The PDK used here is ASAP7 with modified .lib files: the timing, capacitance and power values were changed, while the .lef, .gds and wire RC files are unchanged. All results below are for the modified .lib, and differ from what the original PDK gives.

==> config.mk <==
export PLATFORM = asap7
export DESIGN_NAME = dtc_class_vote
export DESIGN_NICKNAME = d
export VERILOG_FILES = /design/src/rtl/dtc_pkg.sv /design/src/rtl/dtc_vote_hist.sv /design/src/rtl/dtc_class_vote.sv
export SDC_FILE = /design/constraint.sdc
export NUM_CORES = 1
export LEC_CHECK = 0
export ABC_AREA = 1
export BUFFER_PORTS_ARGS = -buffer_cell BUFx2_ASAP7_75t_R
export CORE_MARGIN = 1
export CORE_UTILIZATION = 55
export CORNER = WC
export DETAILED_ROUTE_END_ITERATION = 12
export GPL_TIMING_DRIVEN = 0
export PLACE_DENSITY = 0.81
export SLEW_MARGIN = 10
export SYNTH_ARGS = -nofsm -noshare
export SYNTH_HDL_FRONTEND = slang
export SYNTH_SLANG_ARGS = --single-unit
export WC_NLDM_LIB_FILES = /design/modified/asap7sc7p5t_AO_RVT_SS_nldm_211120.lib /design/modified/asap7sc7p5t_INVBUF_RVT_SS_nldm_220122.lib /design/modified/asap7sc7p5t_OA_RVT_SS_nldm_211120.lib /design/modified/asap7sc7p5t_SIMPLE_RVT_SS_nldm_211120.lib /design/modified/asap7sc7p5t_SEQ_RVT_SS_nldm_220123.lib
==> constraint.sdc <==
# times in ps, capacitances in fF
create_clock -name clk -period 1048 [get_ports clk]
set_input_delay 314.4 -clock clk [delete_from_list [all_inputs] [get_ports clk]]
set_output_delay 314.4 -clock clk [all_outputs]
set_load 2 [all_outputs]
==> src/rtl/dtc_pkg.sv <==
// Shared types for the dtc_* classifier family: class code width, bin count,
// and the vote-stage FSM states.
package dtc_pkg;

  localparam int DTC_CLS_W   = 3;
  localparam int DTC_NUM_CLS = 8;

  typedef logic [DTC_CLS_W-1:0] dtc_cls_t;

  typedef enum logic [1:0] {
    ACCUM = 2'd0,
    SCAN  = 2'd1,
    EMIT  = 2'd2
  } dtc_vote_state_e;

endpackage

==> src/rtl/dtc_vote_hist.sv <==
// Per-class sample counter bank: one increment port, a bulk clear, and a
// combinational read-by-index port used by the argmax scan.
module dtc_vote_hist
  import dtc_pkg::*;
#(
  parameter int NUM_CLS = DTC_NUM_CLS,
  parameter int CLS_W   = DTC_CLS_W,
  parameter int CNT_W   = 4
) (
  input  logic             clk,
  input  logic             rst,
  input  logic             inc_i,
  input  logic [CLS_W-1:0] inc_idx_i,
  input  logic             clr_i,
  input  logic [CLS_W-1:0] rd_idx_i,
  output logic [CNT_W-1:0] rd_cnt_o
);

  logic [NUM_CLS-1:0][CNT_W-1:0] bin_q;

  // Clear and increment never coincide: clear happens only in EMIT.
  always_ff @(posedge clk or posedge rst) begin
    if (rst) begin
      bin_q <= '0;
    end else begin
      for (int i = 0; i < NUM_CLS; i++) begin
        if (clr_i)
          bin_q[i] <= '0;
        else if (inc_i && (inc_idx_i == CLS_W'(i)))
          bin_q[i] <= bin_q[i] + CNT_W'(1);
      end
    end
  end

  assign rd_cnt_o = bin_q[rd_idx_i];

endmodule

==> src/rtl/dtc_class_vote.sv <==
// Windowed majority vote over classifier labels: histogram, sequential argmax
// scan, valid/ready result. DTC_VOTE_MARGIN_EN adds the out_margin port.
module dtc_class_vote
  import dtc_pkg::*;
#(
  parameter int WINDOW  = 8,
  parameter int CLS_W   = DTC_CLS_W,
  parameter int NUM_CLS = DTC_NUM_CLS,
  localparam int CNT_W  = $clog2(WINDOW + 1)
) (
  input  logic             clk,
  input  logic             rst,
  input  logic             in_valid,
  output logic             in_ready,
  input  logic [CLS_W-1:0] in_class,
  input  logic             in_flush,
  output logic             out_valid,
  input  logic             out_ready,
  output logic [CLS_W-1:0] out_class,
  output logic [CNT_W-1:0] out_n
`ifdef DTC_VOTE_MARGIN_EN
  ,
  output logic [CNT_W-1:0] out_margin
`endif
);

  localparam logic [CLS_W-1:0] LAST_IDX = CLS_W'(NUM_CLS - 1);
  localparam logic [CNT_W-1:0] WIN_CNT  = CNT_W'(WINDOW);

  dtc_vote_state_e  state_q, state_d;
  logic [CNT_W-1:0] cnt_q, cnt_d;
  logic [CLS_W-1:0] idx_q, idx_d;
  logic [CNT_W-1:0] best_cnt_q, best_cnt_d;
  logic [CLS_W-1:0] best_cls_q, best_cls_d;
  logic             out_valid_q, out_valid_d;
  logic [CLS_W-1:0] out_class_q, out_class_d;
  logic [CNT_W-1:0] out_n_q, out_n_d;
`ifdef DTC_VOTE_MARGIN_EN
  logic [CNT_W-1:0] second_q, second_d;
  logic [CNT_W-1:0] out_margin_q, out_margin_d;
`endif

  logic             hist_inc;
  logic             hist_clr;
  logic [CNT_W-1:0] rd_cnt;

  dtc_vote_hist #(
    .NUM_CLS (NUM_CLS),
    .CLS_W   (CLS_W),
    .CNT_W   (CNT_W)
  ) u_hist (
    .clk       (clk),
    .rst       (rst),
    .inc_i     (hist_inc),
    .inc_idx_i (in_class),
    .clr_i     (hist_clr),
    .rd_idx_i  (idx_q),
    .rd_cnt_o  (rd_cnt)
  );

  always_ff @(posedge clk or posedge rst) begin
    if (rst) begin
      state_q     <= ACCUM;
      cnt_q       <= '0;
      idx_q       <= '0;
      best_cnt_q  <= '0;
      best_cls_q  <= '0;
      out_valid_q <= 1'b0;
      out_class_q <= '0;
      out_n_q     <= '0;
`ifdef DTC_VOTE_MARGIN_EN
      second_q     <= '0;
      out_margin_q <= '0;
`endif
    end else begin
      state_q     <= state_d;
      cnt_q       <= cnt_d;
      idx_q       <= idx_d;
      best_cnt_q  <= best_cnt_d;
      best_cls_q  <= best_cls_d;
      out_valid_q <= out_valid_d;
      out_class_q <= out_class_d;
      out_n_q     <= out_n_d;
`ifdef DTC_VOTE_MARGIN_EN
      second_q     <= second_d;
      out_margin_q <= out_margin_d;
`endif
    end
  end

  always_comb begin
    state_d     = state_q;
    cnt_d       = cnt_q;
    idx_d       = idx_q;
    best_cnt_d  = best_cnt_q;
    best_cls_d  = best_cls_q;
    out_valid_d = out_valid_q;
    out_class_d = out_class_q;
    out_n_d     = out_n_q;
`ifdef DTC_VOTE_MARGIN_EN
    second_d     = second_q;
    out_margin_d = out_margin_q;
`endif
    in_ready = 1'b0;
    hist_inc = 1'b0;
    hist_clr = 1'b0;

    unique case (state_q)
      ACCUM: begin
        in_ready = 1'b1;
        if (in_valid) begin
          hist_inc = 1'b1;
          cnt_d    = cnt_q + CNT_W'(1);
        end
        // cnt_d already counts a same-cycle accept, so flush+accept on an
        // empty window still closes it with one sample.
        if ((in_valid && (cnt_d == WIN_CNT)) || (in_flush && (cnt_d != '0))) begin
          state_d = SCAN;
          idx_d   = '0;
        end
      end

      SCAN: begin
        idx_d = idx_q + CLS_W'(1);
        if (idx_q == '0) begin
          best_cnt_d = rd_cnt;
          best_cls_d = '0;
`ifdef DTC_VOTE_MARGIN_EN
          second_d   = '0;
`endif
        end else begin
`ifdef DTC_VOTE_MARGIN_EN
          if (rd_cnt > best_cnt_q)
            second_d = best_cnt_q;
          else if (rd_cnt > second_q)
            second_d = rd_cnt;
`endif
          // Strict compare keeps the lowest class on ties.
          if (rd_cnt > best_cnt_q) begin
            best_cnt_d = rd_cnt;
            best_cls_d = idx_q;
          end
        end
        if (idx_q == LAST_IDX) begin
          idx_d       = '0;
          state_d     = EMIT;
          out_valid_d = 1'b1;
          out_class_d = best_cls_d;
          out_n_d     = cnt_q;
`ifdef DTC_VOTE_MARGIN_EN
          out_margin_d = best_cnt_d - second_d;
`endif
        end
      end

      EMIT: begin
        if (out_ready) begin
          out_valid_d = 1'b0;
          hist_clr    = 1'b1;
          cnt_d       = '0;
          state_d     = ACCUM;
        end
      end

      default: state_d = ACCUM;
    endcase
  end

  assign out_valid = out_valid_q;
  assign out_class = out_class_q;
  assign out_n     = out_n_q;
`ifdef DTC_VOTE_MARGIN_EN
  assign out_margin = out_margin_q;
`endif

endmodule

==> asap7_excerpts/config.mk <==
# Excerpt of asap7/config.mk
# The design's config.mk overrides what is set with ?=.
export DONT_USE_CELLS          = *x1p*_ASAP7* *xp*_ASAP7*
export DONT_USE_CELLS          += SDF* ICG*
export PLACE_DENSITY ?= 0.60
export MIN_ROUTING_LAYER       ?= M2
export MIN_CLK_ROUTING_LAYER   ?= M4
export MAX_ROUTING_LAYER       ?= M7
==> asap7_excerpts/tech.lef <==
# Excerpt of asap7/lef/asap7_tech_1x_201209.lef
LAYER M1
  TYPE ROUTING ;
  DIRECTION VERTICAL ;
  PITCH 0.036 ;
  WIDTH 0.018 ;
END M1
LAYER M2
  TYPE ROUTING ;
  DIRECTION HORIZONTAL ;
  WIDTH 0.018 ;
  PITCH 0.045 0.036 ;
END M2
LAYER M3
  TYPE ROUTING ;
  DIRECTION VERTICAL ;
  PITCH 0.036 ;
  WIDTH 0.018 ;
END M3
LAYER M4
  TYPE ROUTING ;
  DIRECTION HORIZONTAL ;
  PITCH 0.048 ;
  WIDTH 0.024 ;
END M4
LAYER M5
  TYPE ROUTING ;
  DIRECTION VERTICAL ;
  PITCH 0.048 ;
  WIDTH 0.024 ;
END M5
LAYER M6
  TYPE ROUTING ;
  DIRECTION HORIZONTAL ;
  PITCH 0.064 ;
  WIDTH 0.032 ;
END M6
LAYER M7
  TYPE ROUTING ;
  DIRECTION VERTICAL ;
  PITCH 0.064 ;
  WIDTH 0.032 ;
  TYPE ROUTING ;
  DIRECTION VERTICAL ;
END M7
# Excerpt of asap7/lef/asap7sc7p5t_28_R_1x_220121a.lef
SITE asap7sc7p5t
  CLASS CORE ;
  SIZE 0.054 BY 0.270 ;
END asap7sc7p5t
==> asap7_excerpts/setRC.tcl <==
# Excerpt of asap7/setRC.tcl
# kohm/um and fF/um, for estimates until the routed wires are extracted.
set_layer_rc -layer M2 -resistance 4.62311E-02 -capacitance 1.84542E-01
set_layer_rc -layer M3 -resistance 3.63251E-02 -capacitance 1.53955E-01
set_layer_rc -layer M4 -resistance 2.03083E-02 -capacitance 1.89434E-01
set_layer_rc -layer M5 -resistance 1.93005E-02 -capacitance 1.71593E-01
set_layer_rc -layer M6 -resistance 1.18619E-02 -capacitance 1.76146E-01
set_layer_rc -layer M7 -resistance 1.25311E-02 -capacitance 1.47030E-01
set_wire_rc -signal -resistance 3.23151E-02 -capacitance 1.73323E-01
set_wire_rc -clock -resistance 5.13971E-02 -capacitance 1.44549E-01
==> asap7_excerpts/modified/cells.lib <==
/* Modified .lib (not the original ASAP7 values) */
/* Excerpt of the modified library that the flow read. Cells: for some kinds of gate, the type with
   the most instances after synthesis. It also covers part of the worst setup path after synthesis.
   Some of that path's arcs have their delay table, with only the index points near the path's slews
   and loads. Where several tables fit an arc's edges, the slowest sets its delay; tables that set
   no delay on this path are left out. Further tables are examples, with their first few index
   points only. All files have the units and conditions of the first. Everything else is left out.
   */
/* /design/modified/asap7sc7p5t_AO_RVT_SS_nldm_211120.lib (modified) */
library (asap7sc7p5t_AO_RVT_SS_nldm_211120) {
  delay_model : table_lookup;
  capacitive_load_unit (1,ff);
  leakage_power_unit : "1pW";
  time_unit : "1ps";
  voltage_unit : "1V";
  nom_voltage : 0.63;
  lu_table_template (delay_template_7x7_x1) {
    variable_1 : input_net_transition;
    variable_2 : total_output_net_capacitance;
  }
  power_lut_template (power_template_7x7_x1) {
    variable_1 : input_transition_time;
    variable_2 : total_output_net_capacitance;
  }
  cell (AO21x1_ASAP7_75t_R) {
    area : 0.08748;
    leakage_power () {
      value : 1659.39;
    }
    pin (Y) {
      direction : output;
      function : "(A1 * A2) + (B)";
      max_capacitance : 46.08;
      internal_power () {
        related_pin : "B";
        when : "(!A1 * !A2)";
        rise_power (power_template_7x7_x1) {
          index_1 ("5, 10");
          index_2 ("0.72, 1.44");
          values ( \
            "0.0809161, 0.0835705", \
            "0.0785722, 0.0813293" \
          );
        }
      }
    }
    pin (A1) {
      direction : input;
      capacitance : 0.617407;
    }
    pin (A2) {
      direction : input;
      capacitance : 0.633902;
    }
    pin (B) {
      direction : input;
      capacitance : 0.634969;
    }
  }
  cell (AOI21x1_ASAP7_75t_R) {
    area : 0.11664;
    pin (Y) {
      direction : output;
      function : "(!A1 * !B) + (!A2 * !B)";
      max_capacitance : 23.04;
      timing () {
        related_pin : "A2";
        timing_sense : negative_unate;
        timing_type : combinational;
        cell_rise (delay_template_7x7_x1) {
          index_1 ("10, 20, 40");
          index_2 ("0.36, 0.72");
          values ( \
            "12.2386, 14.3037", \
            "14.4531, 16.5634", \
            "17.5659, 20.101" \
          );
        }
      }
    }
    pin (A1) {
      direction : input;
      capacitance : 1.23534;
    }
    pin (A2) {
      direction : input;
      capacitance : 1.06242;
    }
    pin (B) {
      direction : input;
      capacitance : 1.27962;
    }
  }
}
/* /design/modified/asap7sc7p5t_INVBUF_RVT_SS_nldm_220122.lib (modified) */
library (asap7sc7p5t_INVBUF_RVT_SS_nldm_211120) {
  lu_table_template (delay_template_7x7_x1) {
    variable_1 : input_net_transition;
    variable_2 : total_output_net_capacitance;
  }
  cell (BUFx3_ASAP7_75t_R) {
    area : 0.08748;
    leakage_power () {
      value : 3196.6;
    }
    pin (Y) {
      direction : output;
      function : "A";
      max_capacitance : 92.16;
      timing () {
        related_pin : "A";
        timing_sense : positive_unate;
        timing_type : combinational;
        cell_rise (delay_template_7x7_x1) {
          index_1 ("5, 10");
          index_2 ("1.44, 2.88, 5.76");
          values ( \
            "20.5317, 24.1179, 30.4746", \
            "22.2156, 25.7865, 32.1554" \
          );
        }
      }
    }
    pin (A) {
      direction : input;
      capacitance : 0.728757;
    }
  }
  cell (INVx1_ASAP7_75t_R) {
    area : 0.04374;
    leakage_power () {
      value : 728.373;
    }
    pin (Y) {
      direction : output;
      function : "!A";
      max_capacitance : 46.08;
      timing () {
        related_pin : "A";
        timing_sense : negative_unate;
        timing_type : combinational;
        cell_rise (delay_template_7x7_x1) {
          index_1 ("10, 20");
          index_2 ("1.44, 2.88");
          values ( \
            "19.5459, 30.5724", \
            "23.8343, 34.8856" \
          );
        }
      }
    }
    pin (A) {
      direction : input;
      capacitance : 0.659793;
    }
  }
}
/* /design/modified/asap7sc7p5t_OA_RVT_SS_nldm_211120.lib (modified) */
library (asap7sc7p5t_OA_RVT_SS_nldm_211120) {
  lu_table_template (delay_template_7x7_x1) {
    variable_1 : input_net_transition;
    variable_2 : total_output_net_capacitance;
  }
  cell (OA21x2_ASAP7_75t_R) {
    area : 0.10206;
    leakage_power () {
      value : 1971.59;
    }
    pin (Y) {
      direction : output;
      function : "(A1 * B) + (A2 * B)";
      max_capacitance : 92.16;
      timing () {
        related_pin : "B";
        timing_sense : positive_unate;
        timing_type : combinational;
        when : "(A1 * !A2)";
        cell_rise (delay_template_7x7_x1) {
          index_1 ("20, 40");
          index_2 ("1.44, 2.88");
          values ( \
            "33.8285, 39.3905", \
            "38.58, 44.1388" \
          );
        }
      }
    }
    pin (A1) {
      direction : input;
      capacitance : 0.651516;
    }
    pin (A2) {
      direction : input;
      capacitance : 0.689513;
    }
    pin (B) {
      direction : input;
      capacitance : 0.675142;
    }
  }
}
/* /design/modified/asap7sc7p5t_SIMPLE_RVT_SS_nldm_211120.lib (modified) */
library (asap7sc7p5t_SIMPLE_RVT_SS_nldm_211120) {
  lu_table_template (delay_template_7x7_x1) {
    variable_1 : input_net_transition;
    variable_2 : total_output_net_capacitance;
  }
  power_lut_template (power_template_7x7_x1) {
    variable_1 : input_transition_time;
    variable_2 : total_output_net_capacitance;
  }
  cell (AND2x2_ASAP7_75t_R) {
    area : 0.08748;
    pin (Y) {
      direction : output;
      function : "(A * B)";
      max_capacitance : 92.16;
      timing () {
        related_pin : "B";
        timing_sense : positive_unate;
        timing_type : combinational;
        cell_rise (delay_template_7x7_x1) {
          index_1 ("20, 40, 80");
          index_2 ("1.44, 2.88, 5.76");
          values ( \
            "23.9896, 28.1261, 35.4371", \
            "28.5828, 32.7025, 39.9974", \
            "35.3091, 39.5504, 46.9853" \
          );
        }
      }
    }
    pin (A) {
      direction : input;
      capacitance : 0.572795;
    }
    pin (B) {
      direction : input;
      capacitance : 0.627697;
    }
  }
  cell (AND3x1_ASAP7_75t_R) {
    area : 0.08748;
    leakage_power () {
      value : 1583.19;
    }
    pin (Y) {
      direction : output;
      function : "(A * B * C)";
      max_capacitance : 46.08;
    }
    pin (A) {
      direction : input;
      capacitance : 0.702295;
    }
    pin (B) {
      direction : input;
      capacitance : 0.65425;
    }
    pin (C) {
      direction : input;
      capacitance : 0.653239;
    }
  }
  cell (NAND2x1_ASAP7_75t_R) {
    area : 0.08748;
    leakage_power () {
      value : 1152.49;
    }
    pin (Y) {
      direction : output;
      function : "(!A) + (!B)";
      max_capacitance : 46.08;
      timing () {
        related_pin : "B";
        timing_sense : negative_unate;
        timing_type : combinational;
        cell_fall (delay_template_7x7_x1) {
          index_1 ("10, 20");
          index_2 ("0.72, 1.44, 2.88");
          values ( \
            "7.80801, 10.1585, 14.798", \
            "9.96618, 12.6445, 17.2811" \
          );
        }
      }
      internal_power () {
        related_pin : "B";
        rise_power (power_template_7x7_x1) {
          index_1 ("5, 10, 20");
          index_2 ("0.72, 1.44");
          values ( \
            "0.0959971, 0.0989997", \
            "0.0920545, 0.0958142", \
            "0.0889929, 0.091021" \
          );
        }
      }
    }
    pin (A) {
      direction : input;
      capacitance : 0.91565;
    }
    pin (B) {
      direction : input;
      capacitance : 0.9152;
    }
  }
  cell (NOR2x1_ASAP7_75t_R) {
    area : 0.08748;
    leakage_power () {
      value : 1176.7;
    }
    pin (Y) {
      direction : output;
      function : "(!A * !B)";
      max_capacitance : 46.08;
      timing () {
        related_pin : "A";
        timing_sense : negative_unate;
        timing_type : combinational;
        cell_rise (delay_template_7x7_x1) {
          index_1 ("5, 10");
          index_2 ("0.72, 1.44, 2.88");
          values ( \
            "15.897, 21.1981, 31.6846", \
            "17.7576, 23.098, 33.6276" \
          );
        }
      }
    }
    pin (A) {
      direction : input;
      capacitance : 1.31629;
    }
    pin (B) {
      direction : input;
      capacitance : 1.33792;
    }
  }
  cell (OR3x1_ASAP7_75t_R) {
    area : 0.08748;
    leakage_power () {
      value : 925.34;
    }
    pin (Y) {
      direction : output;
      function : "(A) + (B) + (C)";
      max_capacitance : 46.08;
      timing () {
        related_pin : "A";
        timing_sense : positive_unate;
        timing_type : combinational;
        cell_rise (delay_template_7x7_x1) {
          index_1 ("5, 10, 20");
          index_2 ("0.72, 1.44");
          values ( \
            "25.4111, 31.8486", \
            "27.7147, 34.1839", \
            "32.3088, 38.7437" \
          );
        }
      }
    }
    pin (A) {
      direction : input;
      capacitance : 0.631556;
    }
    pin (B) {
      direction : input;
      capacitance : 0.587538;
    }
    pin (C) {
      direction : input;
      capacitance : 0.588138;
    }
  }
  cell (TIEHIx1_ASAP7_75t_R) {
    area : 0.04374;
    leakage_power () {
      value : 1.38808;
    }
    pin (H) {
      direction : output;
      function : "1";
    }
  }
  cell (XOR2x2_ASAP7_75t_R) {
    area : 0.16038;
    leakage_power () {
      value : 2666.14;
    }
    pin (Y) {
      direction : output;
      function : "(A * !B) + (!A * B)";
      max_capacitance : 92.16;
      timing () {
        related_pin : "A";
        timing_sense : positive_unate;
        timing_type : combinational;
        when : "!B";
        cell_rise (delay_template_7x7_x1) {
          index_1 ("5, 10");
          index_2 ("1.44, 2.88");
          values ( \
            "26.8892, 31.8592", \
            "28.0748, 33.0342" \
          );
        }
      }
    }
    pin (A) {
      direction : input;
      capacitance : 1.04212;
    }
    pin (B) {
      direction : input;
      capacitance : 1.10842;
    }
  }
}
/* /design/modified/asap7sc7p5t_SEQ_RVT_SS_nldm_220123.lib (modified) */
library (asap7sc7p5t_SEQ_RVT_SS_nldm_220123) {
  lu_table_template (delay_template_7x7) {
    variable_1 : input_net_transition;
    variable_2 : total_output_net_capacitance;
  }
  power_lut_template (passive_power_template_7x1) {
    variable_1 : input_transition_time;
  }
  cell (DFFASRHQNx1_ASAP7_75t_R) {
    area : 0.37908;
    leakage_power () {
      value : 2722.99;
    }
    pin (QN) {
      direction : output;
      function : "IQN";
      max_capacitance : 46.08;
      timing () {
        related_pin : "CLK";
        timing_sense : non_unate;
        timing_type : rising_edge;
        cell_rise (delay_template_7x7) {
          index_1 ("5, 10, 20");
          index_2 ("0.72, 1.44");
          values ( \
            "87.4769, 96.9086", \
            "89.6136, 99.0624", \
            "93.9268, 103.385" \
          );
        }
      }
    }
    pin (CLK) {
      direction : input;
      capacitance : 0.48606;
      internal_power () {
        when : "(!D * !RESETN * !SETN * !QN)";
        rise_power (passive_power_template_7x1) {
          index_1 ("5, 10");
          values ( \
            "0.165569, 0.164343" \
          );
        }
      }
    }
    pin (D) {
      direction : input;
      capacitance : 0.591148;
    }
    pin (RESETN) {
      direction : input;
      capacitance : 0.788508;
    }
    pin (SETN) {
      direction : input;
      capacitance : 1.14958;
    }
    ff (IQN,IQNN) {
      clear : "!SETN";
      clocked_on : "CLK";
      next_state : "!D";
      preset : "!RESETN";
    }
  }
}
(results with the modified .lib)
Word level (Yosys, flattened, before mapping)
Index checks and enable logic that the tools add are counted.

cells by class
  reduce and logical (&&, ||, !) cells = 33
  $add $sub $neg = 10
  mux-type cells = 41
  equality and inequality tests = 14
  $lt $le $gt $ge = 2

operators by type and width
  kind                                                                          number
  4-bit 2-to-1 mux                                                              22
  4-bit by 1-bit adder with 4-bit output, second input constant                 9
  2-bit nonzero test                                                            12
  3-bit equality test, second input constant                                    5
  4-bit binary-select mux with 3-bit select                                     1
  3-bit 2-to-1 mux                                                              4
  1-bit logical AND                                                             10
  4-bit one-hot mux with 2 select lines                                         1
  2-bit AND reduction                                                           4
  1-bit 2-to-1 mux                                                              7
  3-bit by 2-bit equality test with 1-bit output, second input constant         2
  3-bit zero test                                                               2
  2-bit 2-to-1 mux                                                              3
  2-bit inequality test, second input constant                                  3
  2-bit one-hot mux with 3 select lines                                         1
  3-bit one-hot mux with 2 select lines                                         1
  3-bit AND reduction                                                           2
  4-bit equality test, second input constant                                    1
  4-bit > comparator                                                            1
  3-bit by 4-bit less-than comparator with 1-bit output, second input constant  1
  4-bit nonzero test                                                            1
  3-bit by 1-bit adder with 3-bit output, second input constant                 1
  3-bit by 1-bit equality test with 1-bit output, second input constant         1
  2-bit by 1-bit equality test with 1-bit output, second input constant         1
  4 further kinds                                                               4

storage, ports and cells
  word-level logic and storage cells = 116
  output and inout port bits = 9
  register bits = 56
  input bits = 8

Logic depth before layout (Yosys ltp)
  word-level depth = 8
  gate-level depth with buffers = 16
  depth with buffers taken out = 14

Hierarchy
A second synthesis with hierarchy kept.

unflattened totals
  cell total of the unflattened synthesis = 418
  area, all modules = 55.521 um2

by module, submodules not included
  module          times used  area each (um2)  cells each
  dtc_vote_hist   1           35.648           275
  dtc_class_vote  1           19.873           143

Worst setup path before layout
Ideal clock, no wire load.

  kind = input -> register
  start = input port in_valid
  end = register u_hist.bin_q[11] (netlist name)
  setup time = 40.0 ps
  data arrival time = 546.2 ps
  slack = 461.8 ps
  cell stages on the path = 9
  cells stage by stage = AND3x1 > NAND2x1 > INVx1 > AND3x1 > AND3x1 > AND2x2 > INVx1 > AOI21x1 > OA21x2

on the way
  word-level cells in the longest chain between the ends = 4

ends and longest elaborated chain
  element                              RTL line               source
  start: declaration                   dtc_class_vote.sv:13   input logic in_valid,
  1-bit 2-to-1 mux                     dtc_class_vote.sv:111  if (in_valid) begin
  1-bit 2-to-1 mux                     dtc_class_vote.sv:108  unique case (state_q)
  1-bit logical AND                    dtc_vote_hist.sv:29    else if (inc_i && (inc_idx_i == CLS_W'(i)))
  2-bit nonzero test (no source line)  -
  end signal: indexed assignment       dtc_vote_hist.sv:30    bin_q[i] <= bin_q[i] + CNT_W'(1);
  end: declaration                     dtc_vote_hist.sv:19    logic [NUM_CLS-1:0][CNT_W-1:0] bin_q;

No other way between the ends.
A chain may end at the register's enable or synchronous reset.

Final worst setup path
  start = register state_q[0]
  end = output port in_ready

on the way
  word-level cells in the longest chain between the ends = 2

ends and longest elaborated chain
  element                   RTL line               source
  start: declaration        dtc_class_vote.sv:30   dtc_vote_state_e state_q, state_d;
  start signal: assignment  dtc_class_vote.sv:76   state_q <= state_d;
  2-bit zero test           dtc_class_vote.sv:108
  1-bit 2-to-1 mux          dtc_class_vote.sv:108
  end: declaration          dtc_class_vote.sv:14   output logic in_ready,

No other way between the ends.

Cells and area after synthesis, for the excerpt's cell types
cells by type
  cell                           number  total area (um2)
  INVx1                          70      3.062
  NAND2x1                        57      4.986
  DFFASRHQNx1                    56      21.228
  AO21x1                         37      3.237
  AND3x1                         33      2.887
  AND2x2                         18      1.575
  OA21x2                         16      1.633
  AOI21x1                        15      1.750
  OR3x1                          14      1.225
  NOR2x1                         7       0.612
  XOR2x2                         5       0.802
  BUFx3                          5       0.437
  TIEHIx1                        1       0.044
  types not in the excerpt (16)  75      10.833
  all cells                      409     54.310

Cell delays on the worst setup path before layout
Ideal clock, no wire load.

launch
  kind = input -> register
  arrival at the input port = 314.4 ps

arc by arc
  cell     arc    edge in and out  input transition (ps)  fanout  load capacitance (fF)  arc delay (ps)  arrival at the output (ps)
  AND3x1   C->Y   rise->rise       0.0                    1       0.92                   25.2            339.6
  NAND2x1  B->Y   rise->fall       16.9                   2       1.29                   11.3            351.0
  INVx1    A->Y   fall->rise       13.2                   3       2.10                   26.0            377.0
  AND3x1   A->Y   rise->rise       40.4                   3       2.02                   38.2            415.1
  AND3x1   A->Y   rise->rise       27.8                   2       1.96                   35.2            450.4
  AND2x2   B->Y   rise->rise       27.4                   1       0.66                   23.4            473.8
  INVx1    A->Y   rise->fall       10.0                   3       2.45                   21.9            495.7
  AOI21x1  A2->Y  fall->rise       31.9                   1       0.68                   18.4            514.1
  OA21x2   B->Y   rise->rise       26.6                   1       0.59                   32.1            546.2

at the end point
  data arrival time = 546.2 ps
  data required time = 1008.0 ps
  slack = 461.8 ps

(results with the modified .lib)
==> metrics.txt <==
setup_tns=0 ps; static leakage=538 nW; final net count=497; CTS tree=done; vias in the first global route=3421; clk slew on worst S/H paths=73 ps; top cell type's share of synthesized area=0.391; largest net degree at the start of global routing=21; synth cell count leaders=INVx1 (70), NAND2x1 (57), DFFASRHQNx1 (56), AO21x1 (37), AND3x1 (33); final non-filler cell total=562; minimum clock period after layout=627 ps; Vert. Die Dim=11.9 um; Post-CTS Hold Buffers=0; global-route wire length before repair=1570 um; Arr. time, crit path=312 ps; Yosys cell types=29; Fmax achieved=1.60 GHz; Top FF cell, synth=DFFASRHQNx1; Total Wirelength=934 um; Post-DP Area=60.4 um^2; GR Util M4=0.0141; final hold vios=0; most numerous cell in the Yosys netlist=INVx1; Place WS=406 ps; Final Skew=11.4 ps; number of detailed-route iterations in the first pass=5; outcome=finished clean; flop and latch count out of synthesis=56; Worst VDD drop=1820 uV; core area=96.1 um^2; Die Wd=11.9 um; Avg WL per Cell=1.66 um; DP Cell Count=554; Final HPWL DP=751 um; grt total ovfl=0; Clock Root Buffer=BUFx2; # diodes=0; CTS Buffer Depth=2; Slew @ Worst Pin=126 ps; die area=142 um^2; total CTS buffers=5; filler cell count in the final layout=513; RSZ-0062 raised after global routing=false; most used routing layer=M2; FFs w/ async S/R, synth=1.00; Startpoint Class=flop; final setup violation count=0; Area contributors post-synth=DFFASRHQNx1 (39%), NAND2x1 (9.2%), NAND3x1 (7.1%); max_slew headroom=0.606; Pwr Total=0.279 mW; post-route cell area=61.1 um^2; Detailed Route Iter0 Violations=44; GRT M3 Usage=0.191; PwrDens=4560 nW/um^2; CP max FO=9; Multi-input gate area=27.5 um^2; synth warn=1; Starting Density=0.565; layout cell share with drive strength beyond 1=0.222; later-pin clock latency in the skew report=89 ps; H-tree depth=2; synthesized area=54.3 um^2; via/cell ratio=6.41; Vias=3601; Post-Synthesis Cells=409; final antenna-violating net count=0; Global Route M2 Usage=0.193; # Post-CTS Setup Buffers=0; final slew viol count=0; Required @ worst endpoint=734 ps; synthesized area per cell=0.133 um^2; Resize count post-CTS=0; Post-route DRC=0; # clock sinks=56; global placement routability congestion=0.522; Register Area=21.2 um^2; Hold WC Path Type=reg -> reg; Crit Path Category=reg -> out; port bufs=16; Yosys top cell by area=DFFASRHQNx1; Final WS setup=421 ps; IO Count=17; sequential element share of the synthesized area=0.391; Std-Cell Rows=36; Critical Path End Type=output port; total track usage=0.0856; area grow syn2layout=12.6%; Final period util=0.598; Max-Cap Viols=0
-- final timing paths --
path / startpoint / endpoint / slack, ps / depth (start not counted)
min in group asynchronous: rst / out_n[1]$_DFFE_PP0P_ / 232 / 2
setup / recovery: state_q[0]$_DFFE_PP0P_ / in_ready / 421 / 3
setup reg to reg: state_q[1]$_DFFE_PP0P_ / u_hist.bin_q[17]$_DFFE_PP0P_ / 552 / 8
hold reg to reg: out_class[0]$_DFFE_PP0P_ / out_class[0]$_DFFE_PP0P_ / 109 / 3
hold / removal: out_class[0]$_DFFE_PP0P_ / out_class[0]$_DFFE_PP0P_ / 109 / 3
max in group asynchronous: rst / u_hist.bin_q[26]$_DFFE_PP0P_ / 697 / 3
-- registers in the layout (all words and copies together) (netlist names) --
register      count
idx_q             3
best_cls_q        3
out_n             4
cnt_q             4
best_cnt_q        4
u_hist.bin_q     32
state_q           2
out_class         3
out_valid         1
-- final cells by class --
type	count	share of cell area
multi-input cells	261	0.450
flip-flops and latches	56	0.347
inverters	76	0.0584
tie cells	56	0.0401
well taps	72	0.0343
plain buffers	15	0.0322
repair buffers	18	0.0262
clock buffers	8	0.0112
-- cell usage in the layout (no fill, tap or decap) --
master / netlist / layout
DFFASRHQNx1: 56 / 56
NOR2x1: 7 / 7
INVx1: 70 / 69
OA21x2: 16 / 16
INVx11: 1 / 1
XNOR2x2: 2 / 2
TIEHIx1: 1 / 56
AND3x1: 33 / 33
INVx3: 0 / 1
AO21x1: 37 / 37
BUFx12f: 3 / 3
NAND2x1: 57 / 57
BUFx3: 5 / 5
BUFx5: 1 / 1
NAND3x1: 24 / 24
OR3x1: 14 / 14
BUFx12: 0 / 1
AOI21x1: 15 / 15
BUFx6f: 2 / 2
INVx2: 5 / 5
AND4x1: 3 / 3
AND2x4: 4 / 4
OR4x1: 2 / 2
XOR2x2: 5 / 5
AO32x1: 4 / 4
BUFx4f: 1 / 1
NAND3x2: 2 / 2
AND2x2: 18 / 18
BUFx10: 0 / 1
BUFx2: 3 / 26
BUFx8: 0 / 1
NAND2x2: 14 / 14
OAI21x1: 4 / 4
-- worst max-delay path, stage by stage, from the launching register on --
cell and delay [ps]:
DFFASRHQNx1 119, BUFx3 46, AND2x4 29, BUFx2 32
-- power breakdown --
group / switching [mW] / internal [mW] / total, mW
Clock: 0.0161 / 0.00477 / 0.0209
Combinational: 0.119 / 0.0623 / 0.182
Sequential: 0.0187 / 0.0573 / 0.0761
-- metal layers --
metal,routed length [um],share of wire
M7,0,0
M6,0,0
M5,26,0.028
M4,59,0.063
M3,501,0.54
M2,347,0.37
-- metrics by stage --
stage	utilization	hold WS (ps)
CTS	0.636	110
finish	0.636	109
floorplan	-	106
global placement	0.624	109
global route	0.636	115
detailed placement	0.629	112
-- kinds of logic after synthesis --
kind of cell | after synthesis | share of synthesized area
xor+xnor | 7 | 0.0207
buf+inv | 91 | 0.101
compound gates | 76 | 0.139
simple gates | 178 | 0.347
other cells | 1 | 0.000805
flops | 56 | 0.391
Power figures use the tool's default switching activity.
